File: src/rtl/demux_l2_pkg.sv
`default_nettype none
// ============================================================================
//  Module      : demux_l2_pkg
//  Description : Shared lane constants for the layer-2 lane mux/demux pair.
//  Revision    : 1.0 - initial release
// ============================================================================
package demux_l2_pkg;

    localparam int LANES          = 4;
    localparam int SLOT_W         = 2;
    localparam int DATA_WIDTH_DEF = 8;

    typedef logic [SLOT_W-1:0] slot_t;

    // Lane order on the wire; the mux serializes in this same order.
    localparam slot_t LANE0 = 2'd0;
    localparam slot_t LANE1 = 2'd1;
    localparam slot_t LANE2 = 2'd2;
    localparam slot_t LANE3 = 2'd3;

endpackage : demux_l2_pkg
`default_nettype wire

File: src/rtl/demux_l2_if.sv
`default_nettype none
// ============================================================================
//  Module      : demux_l2_if
//  Description : Serial byte input and committed 4-lane frame output bundle.
//  Revision    : 1.0 - initial release
// ============================================================================
interface demux_l2_if
    import demux_l2_pkg::*;
#(
    parameter int DATA_WIDTH = DATA_WIDTH_DEF
);

    logic [DATA_WIDTH-1:0] Entrada;
    logic                  validEntrada;
    logic [DATA_WIDTH-1:0] Salida0;
    logic [DATA_WIDTH-1:0] Salida1;
    logic [DATA_WIDTH-1:0] Salida2;
    logic [DATA_WIDTH-1:0] Salida3;
    logic                  validSalida0;
    logic                  validSalida1;
    logic                  validSalida2;
    logic                  validSalida3;
    logic                  frame_strobe;
    slot_t                 slot;

    modport master (
        output Entrada, validEntrada,
        input  Salida0, Salida1, Salida2, Salida3,
        input  validSalida0, validSalida1, validSalida2, validSalida3,
        input  frame_strobe, slot
    );

    modport slave (
        input  Entrada, validEntrada,
        output Salida0, Salida1, Salida2, Salida3,
        output validSalida0, validSalida1, validSalida2, validSalida3,
        output frame_strobe, slot
    );

endinterface : demux_l2_if
`default_nettype wire

File: src/rtl/demux_slot_counter.sv
`default_nettype none
// ============================================================================
//  Module      : demux_slot_counter
//  Description : Free-running 2-bit lane slot counter with last-slot flag.
//  Revision    : 1.0 - initial release
// ============================================================================
module demux_slot_counter
    import demux_l2_pkg::*;
(
    input  wire logic clk,
    input  wire logic rst,
    output slot_t     o_slot,
    output logic      o_last_slot
);

    slot_t r_slot;

    always_ff @(posedge clk) begin
        if (rst) begin
            r_slot <= LANE0;
        end else begin
            r_slot <= r_slot + 1'b1;
        end
    end

    assign o_slot      = r_slot;
    assign o_last_slot = (r_slot == LANE3);

endmodule : demux_slot_counter
`default_nettype wire

File: src/rtl/demux_l2.sv
`default_nettype none
// ============================================================================
//  Module      : demux_l2
//  Description : 1:4 byte demultiplexer; reassembles four serial slots into
//                one frame held stable for four clk_4f cycles.
//  Revision    : 1.0 - initial release
// ============================================================================
module demux_l2
    import demux_l2_pkg::*;
#(
    parameter int DATA_WIDTH = DATA_WIDTH_DEF
)(
    input  wire logic  clk_4f,
    input  wire logic  reset,
    demux_l2_if.slave  bus
);

    slot_t                 w_slot;
    logic                  w_last_slot;

    logic [DATA_WIDTH-1:0] r_salida0;
    logic [DATA_WIDTH-1:0] r_salida1;
    logic [DATA_WIDTH-1:0] r_salida2;
    logic [DATA_WIDTH-1:0] r_salida3;
    logic [LANES-1:0]      r_valid_out;
    logic                  r_frame_strobe;

    demux_slot_counter u_slot_counter (
        .clk         (clk_4f),
        .rst         (reset),
        .o_slot      (w_slot),
        .o_last_slot (w_last_slot)
    );

    // Lane 3 needs no shadow: it is taken straight from the input at commit,
    // and an invalid lane-3 slot simply leaves its output data untouched.
    for (genvar gi = 0; gi < LANES - 1; gi++) begin : g_shadow
        logic [DATA_WIDTH-1:0] r_data;
        logic                  r_valid;

        always_ff @(posedge clk_4f) begin
            if (reset) begin
                r_data  <= '0;
                r_valid <= 1'b0;
            end else if (w_slot == SLOT_W'(gi)) begin
                if (bus.validEntrada) begin
                    r_data <= bus.Entrada;
                end
                r_valid <= bus.validEntrada;
            end
        end
    end

    always_ff @(posedge clk_4f) begin
        if (reset) begin
            r_salida0      <= '0;
            r_salida1      <= '0;
            r_salida2      <= '0;
            r_salida3      <= '0;
            r_valid_out    <= '0;
            r_frame_strobe <= 1'b0;
        end else begin
            r_frame_strobe <= w_last_slot;
            if (w_last_slot) begin
                r_salida0          <= g_shadow[LANE0].r_data;
                r_salida1          <= g_shadow[LANE1].r_data;
                r_salida2          <= g_shadow[LANE2].r_data;
                r_valid_out[LANE0] <= g_shadow[LANE0].r_valid;
                r_valid_out[LANE1] <= g_shadow[LANE1].r_valid;
                r_valid_out[LANE2] <= g_shadow[LANE2].r_valid;
                r_valid_out[LANE3] <= bus.validEntrada;
                if (bus.validEntrada) begin
                    r_salida3 <= bus.Entrada;
                end
            end
        end
    end

    assign bus.Salida0      = r_salida0;
    assign bus.Salida1      = r_salida1;
    assign bus.Salida2      = r_salida2;
    assign bus.Salida3      = r_salida3;
    assign bus.validSalida0 = r_valid_out[LANE0];
    assign bus.validSalida1 = r_valid_out[LANE1];
    assign bus.validSalida2 = r_valid_out[LANE2];
    assign bus.validSalida3 = r_valid_out[LANE3];
    assign bus.frame_strobe = r_frame_strobe;
    assign bus.slot         = w_slot;

endmodule : demux_l2
`default_nettype wire

File: src/flat_wrapper.sv
// flat-port wrapper written by rule: the top's interface ports become plain ports
module demux_l2_flat import demux_l2_pkg::*;
#(
    parameter int DATA_WIDTH = DATA_WIDTH_DEF
)
  (clk_4f, reset, bus_Entrada, bus_validEntrada, bus_Salida0, bus_Salida1, bus_Salida2, bus_Salida3, bus_validSalida0, bus_validSalida1, bus_validSalida2, bus_validSalida3, bus_frame_strobe, bus_slot);
  demux_l2_if #(.DATA_WIDTH(DATA_WIDTH)) bus_i ();
  input  wire logic clk_4f;
  input  wire logic reset;
  input wire logic [$bits(bus_i.Entrada)-1:0] bus_Entrada;
  input wire logic [$bits(bus_i.validEntrada)-1:0] bus_validEntrada;
  output wire logic [$bits(bus_i.Salida0)-1:0] bus_Salida0;
  output wire logic [$bits(bus_i.Salida1)-1:0] bus_Salida1;
  output wire logic [$bits(bus_i.Salida2)-1:0] bus_Salida2;
  output wire logic [$bits(bus_i.Salida3)-1:0] bus_Salida3;
  output wire logic [$bits(bus_i.validSalida0)-1:0] bus_validSalida0;
  output wire logic [$bits(bus_i.validSalida1)-1:0] bus_validSalida1;
  output wire logic [$bits(bus_i.validSalida2)-1:0] bus_validSalida2;
  output wire logic [$bits(bus_i.validSalida3)-1:0] bus_validSalida3;
  output wire logic [$bits(bus_i.frame_strobe)-1:0] bus_frame_strobe;
  output wire logic [$bits(bus_i.slot)-1:0] bus_slot;
  assign bus_i.Entrada = bus_Entrada;
  assign bus_i.validEntrada = bus_validEntrada;
  assign bus_Salida0 = bus_i.Salida0;
  assign bus_Salida1 = bus_i.Salida1;
  assign bus_Salida2 = bus_i.Salida2;
  assign bus_Salida3 = bus_i.Salida3;
  assign bus_validSalida0 = bus_i.validSalida0;
  assign bus_validSalida1 = bus_i.validSalida1;
  assign bus_validSalida2 = bus_i.validSalida2;
  assign bus_validSalida3 = bus_i.validSalida3;
  assign bus_frame_strobe = bus_i.frame_strobe;
  assign bus_slot = bus_i.slot;
  demux_l2 #(.DATA_WIDTH(DATA_WIDTH)) u_core (.clk_4f(clk_4f), .reset(reset), .bus(bus_i));
endmodule
File: config.mk
export PLATFORM = ihp-sg13g2
export DESIGN_NAME = demux_l2_flat
export DESIGN_NICKNAME = d
export VERILOG_FILES = /design/src/rtl/demux_l2_pkg.sv /design/src/rtl/demux_l2_if.sv /design/src/rtl/demux_slot_counter.sv /design/src/rtl/demux_l2.sv /design/src/flat_wrapper.sv
export SDC_FILE = /design/constraint.sdc
export NUM_CORES = 1
export LEC_CHECK = 0
export ABC_AREA = 1
export ABC_CLOCK_PERIOD_IN_PS = 950
export BUFFER_PORTS_ARGS = -buffer_cell sg13g2_buf_2
export CORE_MARGIN = 24
export CORE_UTILIZATION = 40
export CTS_BUF_LIST = sg13g2_buf_2 sg13g2_buf_4 sg13g2_buf_8
export DETAILED_ROUTE_END_ITERATION = 10
export PLACE_DENSITY = 0.68
export RECOVER_POWER = 25
export SKIP_LAST_GASP = 1
export SLEW_MARGIN = 40
export SYNTH_ARGS = -nofsm -noshare
export SYNTH_HDL_FRONTEND = slang
export SYNTH_SLANG_ARGS = --single-unit
File: constraint.sdc
create_clock -name clk_4f -period 0.95 [get_ports clk_4f]
set_input_delay 0.0475 -clock clk_4f [delete_from_list [all_inputs] [get_ports clk_4f]]
set_output_delay 0.0475 -clock clk_4f [all_outputs]
set_load 0.05 [all_outputs]
# Word level (Yosys, flattened, before mapping)
# Index checks and enable logic that the tools add are counted.
# W data, S select, Z words.
[word_totals] output_inout_bits=39 reg_bits=66 elab_cells=22
[classes] n_reduce_logical=5 n_eq_ne=3 n_addsub=1
[op_table] op="$reduce_and A2 Y1" count=4
[op_table] op="$eq A2 B2 Y1 const B" count=2
[op_table] op="$add A2 B1 Y2 const B" count=1
[op_table] op="$eq A2 B1 Y1 const B" count=1
[op_table] op="$logic_not A2 Y1" count=1

# Logic depth before layout (Yosys ltp)
# Gate-level depths: netlist (run 1).
[depth] word_depth=2 depth_mapped=7 depth_no_buf=5

# By module
# Synthesis (run 1) repeated with hierarchy kept, for this count alone.
[unflattened] hier_cells=323 hier_area_um2=5403.3
[by_module_without_submodules] module="demux_l2" cells_each=313 instances=1 area_each_um2=5238.2
[by_module_without_submodules] module="demux_slot_counter" cells_each=10 instances=1 area_each_um2=165.1

# Worst setup path after synthesis (run 1)
# Ideal clock, no wire load.
[synth_timing] path_type="register to register" start="reg u_core.u_slot_counter.r_slot[0] (netlist: u_core.u_slot_counter.o_slot[0])" end="reg u_core.r_salida0[0] (netlist: u_core.bus.Salida0[0])" path_stages_with_launch=7 synth_period_minus_slack_ns=1.052 n_path_buf=2 arrival_ns=0.924 setup_time_ns=0.128 slack_ns=-0.102 cell_sequence="dfrbpq_1 -> buf_16 -> nand2_2 -> nor2_2 -> buf_8 -> nand2_2 -> o21ai_1"
[synth_via] elab_chain_cells=1
[synth_lines] element="start: declaration" line_no="demux_slot_counter.sv:16" text="slot_t r_slot;"
[synth_lines] element="start signal: assignment" line_no="demux_slot_counter.sv:22" text="r_slot <= r_slot + 1'b1;"
[synth_lines] element="$eq A2 B2 Y1" line_no="demux_slot_counter.sv:27" text="assign o_last_slot = (r_slot == LANE3);"
[synth_lines] element="end signal: assignment" line_no="demux_l2.sv:65" text="r_salida0 <= g_shadow[LANE0].r_data;"
[synth_lines] element="end: declaration" line_no="demux_l2.sv:21" text="logic [DATA_WIDTH-1:0] r_salida0;"
# No other way between the ends.
# A chain may end at the register's enable or synchronous reset.

# Final worst setup path (run 1)
[layout_timing] start="reg u_core.u_slot_counter.r_slot[0] (netlist: u_core.u_slot_counter.o_slot[0])" end="reg u_core.g_shadow[1].r_data[0]"
[layout_via] elab_chain_cells=2
[layout_lines] element="$eq A2 B1 Y1" line_no="demux_l2.sv:45" text="end else if (w_slot == SLOT_W'(gi)) begin"
[layout_lines] element="$reduce_and A2 Y1 (no line)"
[layout_lines] element="end signal: assignment" line_no="demux_l2.sv:47" text="r_data <= bus.Entrada;"
[layout_lines] element="end: declaration" line_no="demux_l2.sv:38" text="logic [DATA_WIDTH-1:0] r_data;"
# No other way between the ends.

==> impl_metrics.tcl, run 1 <==
set metrics [dict create \
    viasPerCell 4.608 \
    cp_num_cells 6 \
    drive_gt1_share_pct 21.05 \
    syn_avg_cell_area_sq_um 16.14 \
    mappedNetlistArea_sq_um 5521 \
    cap_violations 0 \
    setup_slack_ps 36.50 \
    tightest_slew_ps 227.7 \
    wirelength_um 9940 \
    cts-root-buf "buf_4" \
    slew_viol_final 0 \
    worstReg2RegStart "u_core.u_slot_counter.o_slot[0]" \
    grt_max_degree 17 \
    gp_congestion 0.5107 \
    violations "fanout limit" \
    fin_crit_ps 913.5 \
    area_growth_pct 29.38 \
    path_cells "buf_2 -> nand3_1 -> buf_4 -> nand2_1 -> nand2_1 -> nor2b_1" \
    max_freq_mhz 1095 \
    grt_use_total_pct 5.249 \
    clock_latency_ps 340 \
    synth-warning-count 1 \
    max-slew-margin-rel_pct 90.92 \
    rrSetupSlack_ps 40 \
    via_count 2364 \
    route.detailed.drc 0 \
    start_kind "register" \
    dp_hpwl_um 7647 \
    hold_path_class "primary input to register" \
    dieArea_sq_um 27390 \
    setup_violations 0 \
    setup.worst_path.class "register to register" \
    rr_worst_depth 6 \
    post-place-ws_ps 14.17 \
    wl_metal3_um 4301 \
    cp_slowest_stage_delay_ps 230 \
    hold_viol 0 \
    syn_inst 342 \
    grt_pass1_vias 2478 \
    reg2reg_to "u_core.g_shadow[1].r_data[0]" \
    initial_core_util_pct 41.57 \
    cts_sinks 66 \
    antenna_cells 0 \
    synth_seq_cells 66 \
    first_pass_iters 4 \
    crit_top_cell "nand2_1" \
    clk_path_buf_depth 2 \
    status "finished, violations left" \
    slowest_stage "dfrbpq_2" \
    antenna_found_initial 0 \
    peakVddDrop_uv 13680 \
    design_area_sq_um 7143 \
    crit_buf_inv 2 \
    die_w_um 165.5 \
    io_pins 50 \
    grt_pass1_wl_um 15530 \
    htreeDepth 4 \
    nNetsFinal 512 \
    tap_cells 0 \
    holdPathEnd "u_core.g_shadow[2].r_valid" \
    crit_fanout 8 \
    crit_required_ps 1150 \
    synth_cell_type_count 18 \
    power.leakage_nw 414.8 \
    end_kind "register" \
    worstHoldStart "reset" \
    cts_tree "done" \
    fp.coreArea_sq_um 13280 \
    dieHeight_um 165.5 \
    cts_buffers 17 \
    wirelength_metal2_um 5533 \
    dpl_cell_area_sq_um 6468 \
    cp.arrival_ps 1120 \
    grt_overflow 0 \
    fin_crit_sh_pct 96.16 \
    cp_top_family "simple AND/OR/NAND/NOR gates" \
    fp-row-count 30 \
    drtAntennaViolNets 0 \
    ys_seq_area_share_pct 58.56 \
    drt-initial-drc-count 102 \
    metal4WireLength_um 105 \
    rsz0062_at_grt "true" \
    holdPathStages 3 \
    skew_ps 5.928 \
    path_clk_slew_ps 30 \
    port-buffer-count 49 \
    drv_fanout 1 \
    power_density_nw_per_um2 906.4 \
    wl_per_cell_um 19.38 \
]
==> logic make-up after synthesis <==
logic type,count (synthesis),share of synthesized area (%)
other,1,0.1314
AOI/OAI and AO/OA,32,5.258
buffers and inverters,72,10.12
and+or+nand+nor,171,25.93
DFF,66,58.56
==> worst max path at each step <==
stage                                    to  slack [ps]                             from
2_1_floorplan         u_core.bus.Salida0[0]           9  u_core.u_slot_counter.o_slot[0]
3_3_place_gp          u_core.bus.Salida0[5]          30  u_core.u_slot_counter.o_slot[0]
3_5_place_dp          u_core.bus.Salida1[1]          10  u_core.u_slot_counter.o_slot[0]
6_report       u_core.g_shadow[1].r_data[0]          40  u_core.u_slot_counter.o_slot[0]
4_1_cts        u_core.g_shadow[1].r_data[0]           3  u_core.u_slot_counter.o_slot[0]
5_1_grt        u_core.g_shadow[1].r_data[0]         -10  u_core.u_slot_counter.o_slot[0]
==> layout make-up <==
class,count,area [sq um]
clock buffers,17,391.9
clock inverters,14,76.20
fillers,783,6138
inverters,55,299.4
multi-input cells,203,1725
flip-flops and latches,66,3237
tie cells,66,479.0
repair buffers,92,934.4
==> state kept, by name, summed over array words and instances, names as in the netlist <==
register	count
u_core.bus.Salida1	8
u_core.bus.Salida3	8
u_core.bus.frame_strobe	1
u_core.g_shadow.r_data	24
u_core.r_valid_out	4
u_core.bus.Salida0	8
u_core.g_shadow.r_valid	3
u_core.bus.Salida2	8
u_core.u_slot_counter.o_slot	2
==> power breakdown <==
group	total (mW)	internal, mW	switching, mW
Clock	2.13	1.31	0.813
Sequential	3.93	3.89	0.0428
Combinational	0.416	0.153	0.263
Total	6.48	5.36	1.12
==> per-layer routing <==
layer   vias up  part of all wire (%)  global-route usage (%)
Metal2      983                    56                   13.58
Metal4        0                   1.1                       0
Metal3       24                    43                   8.038
Metal1     1357                     -                       -
Metal5        -                     0                       0
==> per-stage QoR <==
stage	util [%]	total power, mW	cells	hold slack [ps]	TNS [ps]
after floorplan	-	4.246	407	100.2	0
after global placement	48.70	4.343	470	236.0	0
after detailed placement	48.70	4.353	470	235.8	0
after CTS	53.69	6.522	513	250.3	0
after global routing	53.78	6.709	513	233.4	-20.07
final	53.78	6.475	513	253.7	0
==> cells in the final DEF, fill, tap and decap left out <==
| master | synthesis | routed |
|---|---|---|
| nor2_1 | 36 | 36 |
| nor2b_1 | 17 | 17 |
| buf_4 | 3 | 7 |
| buf_8 | 2 | 18 |
| o21ai_1 | 29 | 29 |
| tiehi | 1 | 66 |
| nor2_2 | 4 | 4 |
| nand2_1 | 58 | 57 |
| nor3_2 | 1 | 1 |
| nand3_1 | 27 | 27 |
| nand2b_1 | 8 | 8 |
| a21oi_1 | 3 | 3 |
| buf_1 | 7 | 19 |
| buf_2 | 3 | 55 |
| nand2_2 | 20 | 21 |
| dfrbpq_1 | 66 | 64 |
| dlygate4sd3_1 | 0 | 10 |
| dfrbpq_2 | 0 | 2 |
| inv_1 | 55 | 69 |
==> worst register-to-register path, stage by stage, from the launching register on <==
cell      delay, ps
dfrbpq_2        230
buf_2           130
nand3_1         120
buf_4           130
nand2_1          40
nand2_1          60
nor2b_1          70
==> cell usage after synthesis <==
| library cell | number | share of area, % |
|---|---|---|
| a21oi_1 | 3 | 0.49 |
| buf_1 | 7 | 0.92 |
| buf_16 | 2 | 1.6 |
| buf_2 | 3 | 0.49 |
| buf_4 | 3 | 0.79 |
| buf_8 | 2 | 0.85 |
| dfrbpq_1 | 66 | 59 |
| inv_1 | 55 | 5.4 |
| nand2_1 | 58 | 7.6 |
| nand2_2 | 20 | 3.9 |
| nand2b_1 | 8 | 1.3 |
| nand3_1 | 27 | 4.4 |
| nor2_1 | 36 | 4.7 |
| nor2_2 | 4 | 0.79 |
| nor2b_1 | 17 | 2.8 |
| nor3_2 | 1 | 0.30 |
| o21ai_1 | 29 | 4.8 |
| tiehi | 1 | 0.13 |
==> what timing repair did <==
action / CTS / global route
resized for setup: 0 / 7
pin swaps: 1 / 0
setup endpoints to repair: 1 / 23
cloned: 0 / 0
hold buffers: 10 / 0
setup buffers: 2 / 0
hold endpoints to repair: 13 / 0
Power figures use the tool's default switching activity.
==> run 2: changes to the inputs <==
--- a/config.mk
+++ b/config.mk
@@ -8,14 +8,16 @@
 export ABC_AREA = 1
 export ABC_CLOCK_PERIOD_IN_PS = 950
 export BUFFER_PORTS_ARGS = -buffer_cell sg13g2_buf_2
+export CELL_PAD_IN_SITES_DETAIL_PLACEMENT = 0
+export CELL_PAD_IN_SITES_GLOBAL_PLACEMENT = 1
 export CORE_MARGIN = 24
 export CORE_UTILIZATION = 40
 export CTS_BUF_LIST = sg13g2_buf_2 sg13g2_buf_4 sg13g2_buf_8
 export DETAILED_ROUTE_END_ITERATION = 10
-export PLACE_DENSITY = 0.68
+export PLACE_DENSITY = 0.81
 export RECOVER_POWER = 25
 export SKIP_LAST_GASP = 1
-export SLEW_MARGIN = 40
+export SLEW_MARGIN = 5
 export SYNTH_ARGS = -nofsm -noshare
 export SYNTH_HDL_FRONTEND = slang
 export SYNTH_SLANG_ARGS = --single-unit
==> impl_metrics.tcl, run 2 (synthesis gave the netlist of run 1 again) <==
set metrics [dict create \
    status "finished, violations left" \
    violations "fanout limit" \
    hold_path_class "primary input to register" \
    end_kind "output pin" \
    start_kind "register" \
    grt_use_total_pct 5.087 \
    cp_top_family "buffers and inverters" \
    post_cts.repair.setup_buffers 0 \
    cap_violations 0 \
    p_total_mw 6.467 \
    setup_tns_ps 0 \
    initial_core_util_pct 41.57 \
    cp.arrival_ps 840 \
    via_count 2301 \
    clock_latency_ps 340 \
    wl_per_cell_um 18.50 \
    wirelength_metal2_um 5269 \
    tap_cells 0 \
    fp.coreArea_sq_um 13280 \
    dieHeight_um 165.5 \
    die_w_um 165.5 \
    cp_slowest_stage_delay_ps 240 \
    port-buffer-count 49 \
    worstHoldStart "reset" \
    fin_crit_ps 891.9 \
    first_pass_iters 4 \
    antenna_cells 0 \
    io_pins 50 \
    grt_overflow 0 \
    setup_violations 0 \
    viasPerCell 4.503 \
    grt_pass1_wl_um 15310 \
    worstReg2RegStart "u_core.u_slot_counter.o_slot[0]" \
    drt-initial-drc-count 70 \
    largest_reg_flops 24 \
    crit_buf_inv 2 \
    layout_common_cells "69 x inv_1, 66 x tiehi, 64 x dfrbpq_1" \
    power_density_nw_per_um2 914.7 \
    cts_tree "done" \
    fp-row-count 30 \
    path_clk_slew_ps 30 \
    final_util_pct 53.24 \
    post-place-ws_ps 94.65 \
    slew_viol_final 0 \
    clk_path_buf_depth 2 \
    max_freq_mhz 1121 \
    crit_required_ps 900 \
    setup_slack_ps 58.10 \
    metal4WireLength_um 46 \
    dieArea_sq_um 27390 \
    drv_fanout 1 \
    gp_congestion 0.4916 \
    area_growth_pct 28.06 \
    drtAntennaViolNets 0 \
    rsz0062_at_grt "true" \
    nNetsFinal 510 \
    tightest_slew_ps 228.4 \
    setup.worst_path.class "register to output pin" \
    slowest_stage "dfrbpq_2" \
    power.leakage_nw 417.6 \
    path_cells "buf_1 -> buf_4" \
    skew_ps 3.006 \
    antenna_found_initial 0 \
    dpl_cell_area_sq_um 6465 \
    wl_metal3_um 4136 \
    hold_viol 0 \
    grt_max_degree 17 \
    wirelength_um 9452 \
    route.detailed.drc 0 \
    grt_pass1_vias 2522 \
    max-slew-margin-rel_pct 90.89 \
    layout_commonest_cell "inv_1" \
    htreeDepth 4 \
    design_area_sq_um 7071 \
    dp_hpwl_um 7451 \
    cts_sinks 66 \
    drive_gt1_share_pct 16.24 \
    critical_path.startpoint "u_core.u_slot_counter.o_slot[0]" \
    cts_buffers 17 \
    crit_fanout 8 \
    top_register "u_core.g_shadow.r_data" \
    fin_crit_sh_pct 93.88 \
    peakVddDrop_uv 18180 \
    cts-root-buf "buf_4" \
]
run 2: cell types whose count changed in the layout (fill, tap and decap cells not counted):
cell,delta
nand2_1,+1
buf_2,-22
nand2_2,-1
buf_1,+22
buf_4,-2
run 2: stage by stage:
step / std cells / hold WS, ps
detailed placement: 470 / 230.5
global route: 511 / 258.6
floorplan: 407 / 100.2
CTS: 511 / 248.3
global placement: 470 / 230.2
finish: 511 / 252.1
run 2: final cells by class:
type	count	area [sq um]
timing repair buffer	90	865.5
clock inverter	14	76.20
multi-input combinational	203	1722
clock buffer	17	391.9
sequential	66	3237
inverter	55	299.4
fill	799	6211
tie	66	479.0
run 2: power breakdown:
| group | switching [mW] | internal (mW) |
|---|---|---|
| combinational | 0.255 | 0.144 |
| sequential | 0.0432 | 3.89 |
| clock | 0.823 | 1.31 |
| total | 1.12 | 5.35 |
run 2: per-layer routing:
layer   vias up  part of all wire [%]  global-route usage [%]
Metal1     1351                     -                       -
Metal2      938                    56                   12.90
Metal3       12                    44                   7.999
Metal4        0                  0.49                       0
Metal5        -                     0                       0
run 2: worst reg2reg max path: stages (launching register included):
cell and delay, ps:
dfrbpq_2 240, nand2_2 90, nor2_2 80, buf_1 190, nand2_2 70, o21ai_1 50
run 2: worst paths after layout:
| path | to | slack, ps | depth (start not counted) |
|---|---|---|---|
| max | bus_slot[0] | 60 | 2 |
| min | u_core.r_valid_out[3] | 250 | 3 |
| max reg2reg | u_core.bus.Salida0[6] | 90 | 5 |
| min reg2reg | u_core.bus.Salida2[5] | 280 | 2 |
run 2: timing repair:
item,4_1_cts,5_1_grt
hold buffers,10,0
endpoints found under the hold margin,13,0
setup endpoints to repair,0,5
gates resized for setup,0,3
